==> src/rtl/boreal_chan_sched_if.sv <==
// Handshake bundle between frame capture, the channel sequencer and the weight-update core.
// The sequencer takes the slave side; the frame/core environment takes the master side.
interface boreal_chan_sched_if #(
  parameter int NUM_CH = 8,
  parameter int CH_W   = 3,
  parameter int OVR_W  = 16
);
  logic              frame_valid;
  logic [NUM_CH-1:0] ch_mask;
  logic              inhibit;
  logic              core_ready;
  logic              core_done;
  logic              err_clr;
  logic              core_start;
  logic [CH_W-1:0]   core_ch;
  logic              busy;
  logic              frame_done;
  logic [OVR_W-1:0]  ovr_cnt;
  logic              timeout_err;

  modport master (
    output frame_valid, ch_mask, inhibit, core_ready, core_done, err_clr,
    input  core_start, core_ch, busy, frame_done, ovr_cnt, timeout_err
  );

  modport slave (
    input  frame_valid, ch_mask, inhibit, core_ready, core_done, err_clr,
    output core_start, core_ch, busy, frame_done, ovr_cnt, timeout_err
  );
endinterface

==> src/rtl/boreal_chan_sched.sv <==
// Per-frame channel sequencer: walks the enabled channels in ascending order,
// starting the shared weight-update core once per channel and waiting for its done.
module boreal_chan_sched #(
  parameter int NUM_CH  = 8,
  parameter int CH_W    = 3,
  parameter int TIMEOUT = 255,
  parameter int OVR_W   = 16
) (
  input logic               clk_100m,
  input logic               rst,
  boreal_chan_sched_if.slave bus
);

  localparam int TMR_W = (TIMEOUT > 1) ? $clog2(TIMEOUT) : 1;
  localparam logic [TMR_W-1:0] TMR_LAST = TMR_W'(TIMEOUT - 1);

  typedef enum logic [2:0] {IDLE, SCAN, ISSUE, WAIT, FIN} state_t;

  state_t            state;
  state_t            state_nxt;
  logic [NUM_CH-1:0] pend;
  logic [TMR_W-1:0]  timer;
  logic [CH_W-1:0]   ch_q;
  logic [CH_W-1:0]   low_idx;
  logic [OVR_W-1:0]  ovr_q;
  logic              err_q;
  logic              timer_hit;
  logic              start_c;
  logic              busy_c;
  logic              fdone_c;

  assign timer_hit = (timer == TMR_LAST);

  always_ff @(posedge clk_100m) begin
    if (rst) begin
      state <= IDLE;
    end else begin
      state <= state_nxt;
    end
  end

  always_comb begin
    state_nxt = state;
    case (state)
      IDLE:    if (bus.frame_valid && !bus.inhibit) state_nxt = SCAN;
      SCAN:    state_nxt = ((pend == '0) || bus.inhibit) ? FIN : ISSUE;
      ISSUE:   if (bus.core_ready) state_nxt = WAIT;
      WAIT: begin
        if (bus.core_done) state_nxt = SCAN;
        else if (timer_hit) state_nxt = FIN;
      end
      FIN:     state_nxt = IDLE;
      default: state_nxt = IDLE;
    endcase
  end

  always_comb begin
    start_c = 1'b0;
    busy_c  = (state != IDLE);
    fdone_c = (state == FIN);
    if (state == ISSUE) start_c = bus.core_ready;
  end

  // Scanning downward leaves the lowest set bit as the final winner.
  always_comb begin
    low_idx = '0;
    for (int i = NUM_CH - 1; i >= 0; i--) begin
      if (pend[i]) low_idx = CH_W'(i);
    end
  end

  always_ff @(posedge clk_100m) begin
    if (rst) begin
      pend  <= '0;
      timer <= '0;
      ch_q  <= '0;
      ovr_q <= '0;
      err_q <= 1'b0;
    end else begin
      case (state)
        IDLE: if (bus.frame_valid && !bus.inhibit) pend <= bus.ch_mask;
        SCAN: begin
          if (bus.inhibit) pend <= '0;
          else if (pend != '0) ch_q <= low_idx;
        end
        ISSUE: begin
          if (bus.core_ready) begin
            pend[ch_q] <= 1'b0;
            timer      <= '0;
          end
        end
        WAIT: begin
          if (!bus.core_done) begin
            timer <= timer + 1'b1;
            if (timer_hit) pend <= '0;
          end
        end
        default: ;
      endcase

      if (bus.frame_valid && (state != IDLE) && (ovr_q != '1)) ovr_q <= ovr_q + 1'b1;

      // A timeout on the same cycle as err_clr keeps the error set.
      if ((state == WAIT) && !bus.core_done && timer_hit) err_q <= 1'b1;
      else if (bus.err_clr) err_q <= 1'b0;
    end
  end

  assign bus.core_start  = start_c;
  assign bus.busy        = busy_c;
  assign bus.frame_done  = fdone_c;
  assign bus.core_ch     = ch_q;
  assign bus.ovr_cnt     = ovr_q;
  assign bus.timeout_err = err_q;

endmodule

==> src/flat_wrapper.sv <==
// flat-port wrapper written by rule: the top's interface ports become plain ports
module boreal_chan_sched_flat 
#(
  parameter int NUM_CH  = 8,
  parameter int CH_W    = 3,
  parameter int TIMEOUT = 255,
  parameter int OVR_W   = 16
)
  (clk_100m, rst, bus_frame_valid, bus_ch_mask, bus_inhibit, bus_core_ready, bus_core_done, bus_err_clr, bus_core_start, bus_core_ch, bus_busy, bus_frame_done, bus_ovr_cnt, bus_timeout_err);
  boreal_chan_sched_if #(.NUM_CH(NUM_CH), .CH_W(CH_W), .OVR_W(OVR_W)) bus_i ();
  input logic clk_100m;
  input logic rst;
  input wire logic [$bits(bus_i.frame_valid)-1:0] bus_frame_valid;
  input wire logic [$bits(bus_i.ch_mask)-1:0] bus_ch_mask;
  input wire logic [$bits(bus_i.inhibit)-1:0] bus_inhibit;
  input wire logic [$bits(bus_i.core_ready)-1:0] bus_core_ready;
  input wire logic [$bits(bus_i.core_done)-1:0] bus_core_done;
  input wire logic [$bits(bus_i.err_clr)-1:0] bus_err_clr;
  output wire logic [$bits(bus_i.core_start)-1:0] bus_core_start;
  output wire logic [$bits(bus_i.core_ch)-1:0] bus_core_ch;
  output wire logic [$bits(bus_i.busy)-1:0] bus_busy;
  output wire logic [$bits(bus_i.frame_done)-1:0] bus_frame_done;
  output wire logic [$bits(bus_i.ovr_cnt)-1:0] bus_ovr_cnt;
  output wire logic [$bits(bus_i.timeout_err)-1:0] bus_timeout_err;
  assign bus_i.frame_valid = bus_frame_valid;
  assign bus_i.ch_mask = bus_ch_mask;
  assign bus_i.inhibit = bus_inhibit;
  assign bus_i.core_ready = bus_core_ready;
  assign bus_i.core_done = bus_core_done;
  assign bus_i.err_clr = bus_err_clr;
  assign bus_core_start = bus_i.core_start;
  assign bus_core_ch = bus_i.core_ch;
  assign bus_busy = bus_i.busy;
  assign bus_frame_done = bus_i.frame_done;
  assign bus_ovr_cnt = bus_i.ovr_cnt;
  assign bus_timeout_err = bus_i.timeout_err;
  boreal_chan_sched #(.NUM_CH(NUM_CH), .CH_W(CH_W), .TIMEOUT(TIMEOUT), .OVR_W(OVR_W)) u_core (.clk_100m(clk_100m), .rst(rst), .bus(bus_i));
endmodule
==> config.mk <==
export PLATFORM = ihp-sg13g2
export DESIGN_NAME = boreal_chan_sched_flat
export DESIGN_NICKNAME = d
export VERILOG_FILES = /design/src/rtl/boreal_chan_sched_if.sv /design/src/rtl/boreal_chan_sched.sv /design/src/flat_wrapper.sv
export SDC_FILE = /design/constraint.sdc
export NUM_CORES = 1
export LEC_CHECK = 0
export BUFFER_PORTS_ARGS = -buffer_cell sg13g2_buf_2
export CELL_PAD_IN_SITES_DETAIL_PLACEMENT = 0
export CELL_PAD_IN_SITES_GLOBAL_PLACEMENT = 1
export CORE_MARGIN = 30
export CORE_UTILIZATION = 30
export CTS_BUF_LIST = sg13g2_buf_4
export DETAILED_ROUTE_END_ITERATION = 10
export HOLD_SLACK_MARGIN = 0.02
export PLACE_DENSITY = 0.64
export SYNTH_ARGS = -nofsm -noshare
export SYNTH_HDL_FRONTEND = slang
export SYNTH_SLANG_ARGS = --single-unit
==> constraint.sdc <==
create_clock -name clk_100m -period 3.2 [get_ports clk_100m]
set_input_delay 0.48 -clock clk_100m [delete_from_list [all_inputs] [get_ports clk_100m]]
set_output_delay 0.48 -clock clk_100m [all_outputs]
set_load 0.03 [all_outputs]
# After elaboration in Yosys (flattened, before gate mapping)
# Cells that the tools add are included.
# W data, S select, Z words.
dict set report op_classes {
  bitwise_logic 3
  addsub 2
  eq_ne 12
  magnitude_cmp 2
  reduce_logical 20
  mux 28
}
# operator count
set ops {}
lappend ops {{$mux W8} 7}
lappend ops {{$mux W3} 13}
lappend ops {{$pmux W8 S4} 1}
lappend ops {{$add A16 B1 Y16 const B} 1}
lappend ops {{$ne A16 B16 Y1 const B} 1}
lappend ops {{$pmux W8 S2} 1}
lappend ops {{$pmux W3 S4} 1}
lappend ops {{$reduce_and A3 Y1} 3}
lappend ops {{$add A8 B1 Y8 const B} 1}
lappend ops {{$and A8 B8 Y8} 1}
lappend ops {{$eq A8 B8 Y1 const B} 1}
lappend ops {{$logic_not A8 Y1} 1}
lappend ops {{$not A8 Y8} 1}
lappend ops {{$reduce_bool A8 Y1} 1}
lappend ops {{$eq A3 B2 Y1 const B} 2}
lappend ops {{$logic_and A1 B1 Y1} 6}
lappend ops {{$ne A2 B2 Y1 const B} 3}
lappend ops {{$reduce_and A6 Y1} 1}
lappend ops {{$lt A3 B4 Y1 const B} 1}
lappend ops {{$mux W1} 4}
lappend ops {{$ne A2 B1 Y1 const B} 2}
lappend ops {{$reduce_bool A2 Y1} 2}
lappend ops {{$reduce_bool A4 Y1} 1}
lappend ops {{$demux W1 S3} 1}
lappend ops {{9 further kinds} 10}
dict set report totals {
  input_bits 15
  ff_bits 39
  word_cells 73
}

# Depth between registers and ports, before layout
# Gate-level depths: netlist of the first run.
dict set report logic_depth {
  depth_word 8
  mapped_depth 8
}

# Worst setup path before layout of the first run
# No wires, ideal clock.
dict set report synth_timing {
  path_type {in2out}
  startpoint {input port bus_core_ready}
  endpoint {output port bus_core_start}
  stages 2
  path_buffers 0
  required_ns 2.720
  t_arrival_ns 0.719
  slack_ns 2.001
  cell_sequence {nand3_1 > inv_1}
}
dict set report synth_between {
  elab_chain_cells 1
}
# item line
set synth_lines {}
lappend synth_lines {{from (decl)} flat_wrapper.sv:16} ;# input wire logic [$bits(bus_i.core_ready)-1:0] bus_core_ready;
lappend synth_lines {{$mux W1} boreal_chan_sched.sv:61} ;# if (state == ISSUE) start_c = bus.core_ready;
lappend synth_lines {{to (decl)} flat_wrapper.sv:19} ;# output wire logic [$bits(bus_i.core_start)-1:0] bus_core_start;
# Every way passes these cells.

# Final worst setup path of the first run
dict set report layout_timing {
  startpoint {register u_core.state[1]}
  endpoint {output port bus_core_start}
}
dict set report layout_between {
  elab_chain_cells 2
}
# item line
set layout_lines {}
lappend layout_lines {{from (decl)} boreal_chan_sched.sv:19} ;# state_t state;
lappend layout_lines {{from (signal assigned)} boreal_chan_sched.sv:38} ;# state <= state_nxt;
lappend layout_lines {{$eq A3 B2 Y1} boreal_chan_sched.sv:61}
lappend layout_lines {{$mux W1} boreal_chan_sched.sv:61}
# Every way passes these cells.

==> impl_metrics.yaml, run 1 <==
run_status:
  status: "finished clean"
setup_path:
  arrival_ps: 1070
  cpPeakStageDelay_ps: 200
  worstSetupPathType: "register to output port"
  critPathTopFamily: "buffers and inverters"
  crit_fanout: 8
  start_kind: "register"
  end_kind: "output port"
  cpMaxStageDelayCell: "dfrbpq_1"
  crit_buf_inv: 3
  cp_cell_sequence: "buf_1 > nor2b_1 > nand3_1 > inv_1 > buf_2"
  critPathRequiredTime_ps: 2720
timing:
  final.setup.tns_ps: 0
  worst_slack_ps: 1650
  max_freq_mhz: 645
  setup_viol: 0
  finalHoldViolations: 0
  hold_slack_ps: 294
  finClkSkew_ps: 6.25
  fin_crit_ps: 1550
  drv_fanout: 0
  slew_viol_final: 0
  worstMarginPinSlew_ps: 421
  period_share: 0.484
  relSlewSlack: 0.832
  rsz0062_at_grt: "no"
global_route:
  grt_use_total: 0.0366
  antenna_found_initial: 0
  grt_pass1_vias: 1983
  overflow: 0
  grt_max_degree: 9
  grt_pass1_wl_mm: 12.7
worst_hold_path:
  min_path_type: "register to register"
layout:
  num-nets-final: 358
  area_growth_pct: 17.1
  diodes: 0
  final_util: 0.360
  drive_above_1_share: 0.161
  design_area_sq_um: 4720
floorplanning:
  die_area_sq_um: 30900
  initial_core_util: 0.307
  dieWidth_microns: 176
  core-area_sq_um: 13100
  io_pins: 38
  chipHeight_microns: 176
  tap_cells: 0
  rows: 30
synth:
  yosys_warnings: 1
  ys_ff_latch: 39
  avgSynthCellArea_sq_um: 15.6
  syn_inst: 259
  yosysTopAreaCell: "dfrbpq_1"
  netlist_area_sq_um: 4030
  synth_cell_types: 33
  yosys.area.top_type_share: 0.474
  netlist_top_cells_area: "dfrbpq_1 (47%), a21oi_1 (5.2%), nand2_1 (5.0%)"
  ys_seq_area_frac: 0.474
place:
  gp_congestion: 0.494
  pre_cts_ws_ps: 1760
  dp_hpwl_mm: 6.28
  dpl_cell_area_sq_um: 4580
  portBuffers: 37
drt:
  vias_per_cell: 5.58
  ant_nets: 0
  drc: 0
  dr.first_iter.drc_count: 81
  vias: 1909
  wirelength_mm: 8.05
  drt_pre_antenna_iters: 4
  wl_per_cell_microns: 23.5
clock_network:
  clockBufferDepth: 2
  clk_latency_ps: 230
  clk_pin_slew_ps: 40
  hold_buffers: 0
  htree_levels: 3
  cts_tree: "built"
  cts_resized: 0
  clock-sinks: 39
  cts_setup_buffers: 0
  clock-root-buffer: "buf_4"
  cts_made_buffers: 9
run:
  max_cap_violations: 0
power_and_ir_drop:
  cellPowerDensity_nw_per_um2: 217
  ir_drop_mv: 2.09
  p_leak_nw: 531
-- final cells by class --
cell class | count | area (sq um)
clock buffers | 9 | 131
clock inverters | 1 | 5.44
fillers | 893 | 8400
inverters | 14 | 76.2
multi-input cells | 197 | 1940
flip-flops and latches | 39 | 1910
tie cells | 39 | 283
repair buffers | 43 | 379
-- cell usage after synthesis (all sizes together) --
cell / number
and3: 1
a21o: 3
xnor2: 10
nor3: 14
nor4: 13
or2: 5
xor2: 3
dfrbpq: 39
nand2: 28
and2: 11
nand3b: 3
buf: 8
and4: 4
inv: 14
a221oi: 1
o21ai: 21
or3: 3
nor2b: 6
mux2: 2
nand2b: 3
nand4: 4
a21oi: 24
nor2: 27
tiehi: 1
nand3: 11
-- worst reg2reg max path, stage by stage (launching register included) --
cell	delay (ps)
dfrbpq_1	250
or3_1	220
nand4_1	400
nor4_2	220
xnor2_1	120
nor2_1	40
-- stage by stage --
| step | instances | power, W |
|---|---|---|
| 2_1_floorplan | 297 | 0.000786 |
| 3_5_place_dp | 332 | 0.000815 |
| 6_report | 342 | 0.00102 |
| 3_3_place_gp | 332 | 0.000814 |
| 5_1_grt | 342 | 0.00107 |
| 4_1_cts | 342 | 0.00104 |
-- where the power goes --
part | switching, W | internal [W]
Sequential | 0.0000119 | 0.000683
Combinational | 0.0000687 | 0.0000414
Clock | 0.000114 | 0.000104
-- cell usage in the layout (no fill, tap or decap), types with 15 or more instances in the layout --
master,instances
o21ai_1,21
nand2_1,28
tiehi,39
nor2_1,26
dfrbpq_1,39
a21oi_1,23
buf_2,37
inv_1,15
-- routing by layer --
layer   up-vias  track usage  wire (microns)
Metal5        -            0               0
Metal2      830       0.0933            4400
Metal4        0      0.00101              98
Metal3       25       0.0562            3550
Metal1     1054            -               -
-- kinds of logic after synthesis --
logic type | after synthesis | synth area share
and+or+nand+nor | 133 | 0.308
AOI/OAI and AO/OA | 49 | 0.116
DFF | 39 | 0.474
buffers and inverters | 22 | 0.0441
xor gates and xnor gates | 13 | 0.0468
muxes | 2 | 0.00900
other | 1 | 0.00180
-- registers in the layout (all words and copies together) (netlist names) --
name and count:
u_core.bus.core_ch 3, u_core.bus.ovr_cnt 16, u_core.bus.timeout_err 1, u_core.pend 8, u_core.state 3, u_core.timer 8
-- final timing paths --
path | endpoint | slack [ps] | cells past startpoint | start
worst min register to register | u_core.timer[6] | 290 | 2 | u_core.timer[6]
worst max register to register | u_core.bus.ovr_cnt[9] | 1840 | 5 | u_core.state[2]
worst min-delay path | u_core.timer[6] | 290 | 2 | u_core.timer[6]
worst max-delay path | bus_core_start | 1650 | 5 | u_core.state[1]
No activity file was read; power rests on OpenSTA's default activity.
==> inputs of run 2 (changes only) <==
Settings changed: PLACE_DENSITY 0.64 to 0.66.
Clock period 3.2 ns to 1.4 ns, I/O delays scaled along.
==> impl_metrics.yaml, run 2 (synthesis results as in run 1) <==
timing:
  fin_crit_ps: 1250
  finClkSkew_ps: 6.13
  final.setup.tns_ps: 0
  period_share: 0.893
  max_freq_mhz: 800
  worst_slack_ps: 150
  worstMarginPinSlew_ps: 367
  slew_viol_final: 0
  relSlewSlack: 0.854
  setup_viol: 0
  rsz0062_at_grt: "no"
  drv_fanout: 0
  finalHoldViolations: 0
setup_path:
  critPathRequiredTime_ps: 1190
  worstSetupEndpoint: "bus_core_start"
  worstSetupPathType: "register to output port"
  cpMaxStageDelayCell: "dfrbpq_1"
  arrival_ps: 1040
  end_kind: "output port"
  r2r_end: "u_core.bus.ovr_cnt[1]"
  cp-startpoint: "u_core.state[1]"
  start_kind: "register"
  cp_common_cell: "buf_2"
  cpPeakStageDelay_ps: 200
  ff2ff_setup_slack_ps: 190
  cp_cell_sequence: "buf_2 > nor2b_1 > nand3_1 > inv_1 > buf_2"
  crit_fanout: 8
  critPathTopFamily: "buffers and inverters"
  cp.depth: 5
  rr_startpoint: "u_core.bus.ovr_cnt[8]"
  crit_buf_inv: 3
  worstRegToRegCells: 5
place:
  pre_cts_ws_ps: 205
  dpl_cell_area_sq_um: 4630
  placedCellCount: 338
  portBuffers: 37
  dp_hpwl_mm: 6.41
  gp_congestion: 0.500
layout:
  diodes: 0
  fillers: 880
  final_cell_count_no_fill: 349
  num-nets-final: 365
  area_growth_pct: 18.4
  final_cell_mix: "dfrbpq_1 (39), tiehi (39), buf_2 (38)"
  largest_register_ffs: 16
  design_area_sq_um: 4770
  drive_above_1_share: 0.160
global_route:
  grt_pass1_vias: 2045
  grt_max_degree: 9
  grt_use_total: 0.0371
  overflow: 0
  grt_pass1_wl_mm: 12.7
  antenna_found_initial: 0
drt:
  ant_nets: 0
  dr.first_iter.drc_count: 75
  vias_per_cell: 5.55
  vias: 1936
  drt_pre_antenna_iters: 4
  wirelength_mm: 8.04
  drc: 0
  wl_per_cell_microns: 23.0
clock_network:
  clock-root-buffer: "buf_4"
  clk_pin_slew_ps: 50
  cts_tree: "built"
  cts_made_buffers: 9
  hold_buffers: 0
  clock-sinks: 39
  htree_levels: 3
  clk_latency_ps: 240
  clockBufferDepth: 2
power_and_ir_drop:
  ir_drop_mv: 3.56
  cellPowerDensity_nw_per_um2: 491
  p_total_w: 0.00235
  p_leak_nw: 530
floorplanning:
  core-area_sq_um: 13100
  initial_core_util: 0.307
  die_area_sq_um: 30900
  tap_cells: 0
  chipHeight_microns: 176
  io_pins: 38
  dieWidth_microns: 176
  rows: 30
run_status:
  status: "finished clean"
worst_hold_path:
  whs_path_depth: 3
  min_path_type: "input port to register"
run:
  max_cap_violations: 0
## run 2: repair_timing
item | 4_1_cts | 5_1_grt
gates resized for setup | 0 | 1
endpoints found under the setup margin | 0 | 1
setup buffers | 0 | 1
## run 2: how the worst min path moves through the flow
| stage | endpoint | slack, ps | start |
|---|---|---|---|
| 2_1_floorplan | u_core.timer[6] | 270 | u_core.timer[6] |
| 3_3_place_gp | u_core.timer[6] | 290 | u_core.timer[6] |
| 3_5_place_dp | u_core.timer[6] | 290 | u_core.timer[6] |
| 4_1_cts | u_core.pend[7] | 110 | bus_ch_mask[7] |
| 5_1_grt | u_core.pend[7] | 110 | bus_ch_mask[7] |
| 6_report | u_core.pend[7] | 120 | bus_ch_mask[7] |
## run 2: per-layer routing
metal / global-route usage / part of all wire / wire, microns / up-vias
Metal1: - / - / - / 1064
Metal2: 0.0946 / 0.56 / 4480 / 859
Metal3: 0.0580 / 0.43 / 3490 / 13
Metal4: 0 / 0.0081 / 65 / 0
Metal5: 0 / 0 / 0 / -
## run 2: cell type report
class / instances / area (sq um) / share of cell area
Multi-Input combinational cell: 197 / 1940 / 0.406
Sequential cell: 39 / 1910 / 0.400
Timing Repair Buffer: 50 / 432 / 0.0905
Tie cell: 39 / 283 / 0.0593
Clock buffer: 9 / 131 / 0.0274
Inverter: 14 / 76.2 / 0.0160
Clock inverter: 1 / 5.44 / 0.00114
## run 2: metrics by stage
stage	util	hold slack (ps)
finish	0.364	124
global route	0.364	107
CTS	0.363	115
detailed placement	0.353	287
global placement	0.353	291
floorplan	-	272
## run 2: worst register-to-register path: stages, from the launching register on
cell and delay [ps]:
dfrbpq_1 240, nand4_1 190, nor3_2 300, a21oi_2 160, a21o_1 140, a21oi_1 60
## run 2: report_power, final
part	internal [W]	switching [W]	total (W)
clock network	0.000238	0.000262	0.000500
registers	0.00156	0.0000289	0.00159
logic	0.0000969	0.000159	0.000255
total	0.00190	0.000450	0.00235
==> inputs of run 3 (changes only) <==
Settings changed: ABC_AREA from default to 1, CORE_MARGIN 30 to 25, PLACE_DENSITY 0.66 to 0.67.
==> impl_metrics.yaml, run 3 <==
run_status:
  status: "finished with violations"
  violations: "setup timing"
synth:
  avgSynthCellArea_sq_um: 13.9
  syn_inst: 297
  netlist_area_sq_um: 4130
  yosys.area.top_type_share: 0.463
  ys.flop_type: "dfrbpq_1"
  ys_seq_area_frac: 0.463
  ys_ff_latch: 39
  yosys_warnings: 1
  yosysTopAreaCell: "dfrbpq_1"
  yosysMostFrequentCell: "nor2_1"
  synth_commonest_cells: "nor2_1 (42), dfrbpq_1 (39), inv_1 (38)"
  synth_cell_types: 27
  netlist_top_cells_area: "dfrbpq_1 (46%), nor2_1 (7.4%), nand2_1 (6.2%)"
layout:
  design_area_sq_um: 5200
  diodes: 0
  final_cell_mix: "inv_1 (43), nor2_1 (39), buf_2 (39), tiehi (39), dfrbpq_1 (35)"
  final_common_cell: "inv_1"
  largest_register_ffs: 16
  area_growth_pct: 25.9
  drive_above_1_share: 0.200
  num-nets-final: 425
power_and_ir_drop:
  ir_drop_mv: 9.14
  pwr-share-clk: 0.128
  swShare: 0.338
  cellPowerDensity_nw_per_um2: 787
  intPower_w: 0.00270
  power_switching_w: 0.00138
  p_leak_nw: 513
  comb_power_share: 0.382
  seqPwrFrac: 0.490
floorplanning:
  dieWidth_microns: 167
  initial_core_util: 0.312
  io_pins: 38
  tap_cells: 0
  rows: 30
  die_area_sq_um: 28000
  core-area_sq_um: 13200
  chipHeight_microns: 167
global_route:
  grt_max_degree: 9
  antenna_found_initial: 0
  grt_pass1_wl_mm: 13.3
  grt_use_total: 0.0413
  overflow: 0
  grt_pass1_vias: 2234
clock_network:
  clk_latency_ps: 230
  clock-root-buffer: "buf_4"
  hold_buffers: 0
  htree_levels: 3
  cts_made_buffers: 9
  clockBufferDepth: 2
  clk_pin_slew_ps: 50
  clock-sinks: 39
  cts_tree: "built"
setup_path:
  rr_startpoint: "u_core.bus.ovr_cnt[0]"
  critPathRequiredTime_ps: 1510
  start_kind: "register"
  crit_fanout: 7
  worstSetupPathType: "register to register"
  cp-startpoint: "u_core.bus.ovr_cnt[0]"
  arrival_ps: 1570
  end_kind: "register"
timing:
  setup_viol: 14
  worstMarginPinSlew_ps: 262
  worst_slack_ps: -53.0
  finClkSkew_ps: 8.26
  slew_viol_final: 0
  relSlewSlack: 0.896
  finalHoldViolations: 0
  fin_crit_ps: 1450
  drv_fanout: 0
  period_share: 1.04
  hold_slack_ps: 164
  max_freq_mhz: 688
  rsz0062_at_grt: "yes"
drt:
  ant_nets: 0
  wl_per_cell_microns: 19.7
  vias: 2073
  dr.first_iter.drc_count: 92
  drc: 0
  wirelength_mm: 8.17
  drt_pre_antenna_iters: 4
  vias_per_cell: 5.00
worst_hold_path:
  hp-start: "bus_ch_mask[6]"
  min_path_type: "input port to register"
run:
  max_cap_violations: 0
place:
  gp_congestion: 0.512
  pre_cts_ws_ps: -117
  dpl_cell_area_sq_um: 4920
  dp_hpwl_mm: 6.61
  portBuffers: 37
==> run 3: cell types whose count changed in the layout (fill, tap and decap cells not counted), sizes merged, moves of 5 or more <==
cell / change
nor3: +11
nor2: +19
nand3: +5
nand4: +6
inv: +32
nand2: +9
or2: -5
nor4: -11
and2: -8
buf: +24
==> run 3: final timing paths <==
path	end	slack, ps	cells after the start
worst max-delay path	u_core.bus.ovr_cnt[2]	-50	12
worst min-delay path	u_core.pend[6]	160	3
worst max register to register	u_core.bus.ovr_cnt[2]	-50	12
worst min register to register	u_core.timer[1]	290	2
==> run 3: cell type report <==
class | instances | area (sq um)
fill | 885 | 8030
multi-input combinational | 207 | 1940
sequential | 39 | 1920
timing repair buffer | 74 | 655
tie | 39 | 283
inverter | 40 | 232
clock buffer | 9 | 131
clock inverter | 7 | 38.1
==> run 3: cell families after synthesis <==
logic type,count (synthesis),share of synthesized area
XOR/XNOR,11,0.0387
AND/OR/NAND/NOR,147,0.305
AO/OA/AOI/OAI,49,0.110
other,1,0.00176
buffers and inverters,50,0.0818
flip-flops,39,0.463
==> run 3: critical path: stages, from the launching register on <==
cell and delay (ps):
dfrbpq_2 190, nand2_2 50, nor3_2 80, nand4_1 160, nor3_2 110, nand4_1 160
nor3_2 100, nand3_1 160, nand2_2 100, inv_4 60, buf_4 80, nor2_2 40
nor2_1 40
==> run 3: through the flow <==
step / instances / total power, W / utilization / TNS (ps)
5_1_grt: 415 / 0.00440 / 0.393 / -3420
3_3_place_gp: 396 / 0.00354 / 0.372 / -90.5
2_1_floorplan: 335 / 0.00303 / - / -4080
4_1_cts: 414 / 0.00409 / 0.389 / -1540
6_report: 415 / 0.00409 / 0.393 / -535
3_5_place_dp: 396 / 0.00354 / 0.372 / -1490
==> run 3: timing repair <==
action                                  4_1_cts  5_1_grt
pin swaps                                     5        6
gates resized for setup                       9       11
setup buffers                                 2        2
endpoints found under the setup margin       15       24
hold endpoints to repair                      0        0
==> run 3: routing by layer <==
layer   vias up  track usage  routed length [microns]
Metal1     1200            -                        -
Metal2      867        0.103                     4570
Metal3        6       0.0659                     3570
Metal4        0            0                       39
Metal5        -            0                        0
==> run 3: power groups by stage <==
stage               clock network, W  registers, W  logic [W]
finish                      0.000522       0.00200    0.00156
CTS                         0.000548       0.00201    0.00154
global route                0.000595       0.00203    0.00178
global placement                   0       0.00202    0.00152
floorplan                          0       0.00212   0.000905
detailed placement                 0       0.00203    0.00151
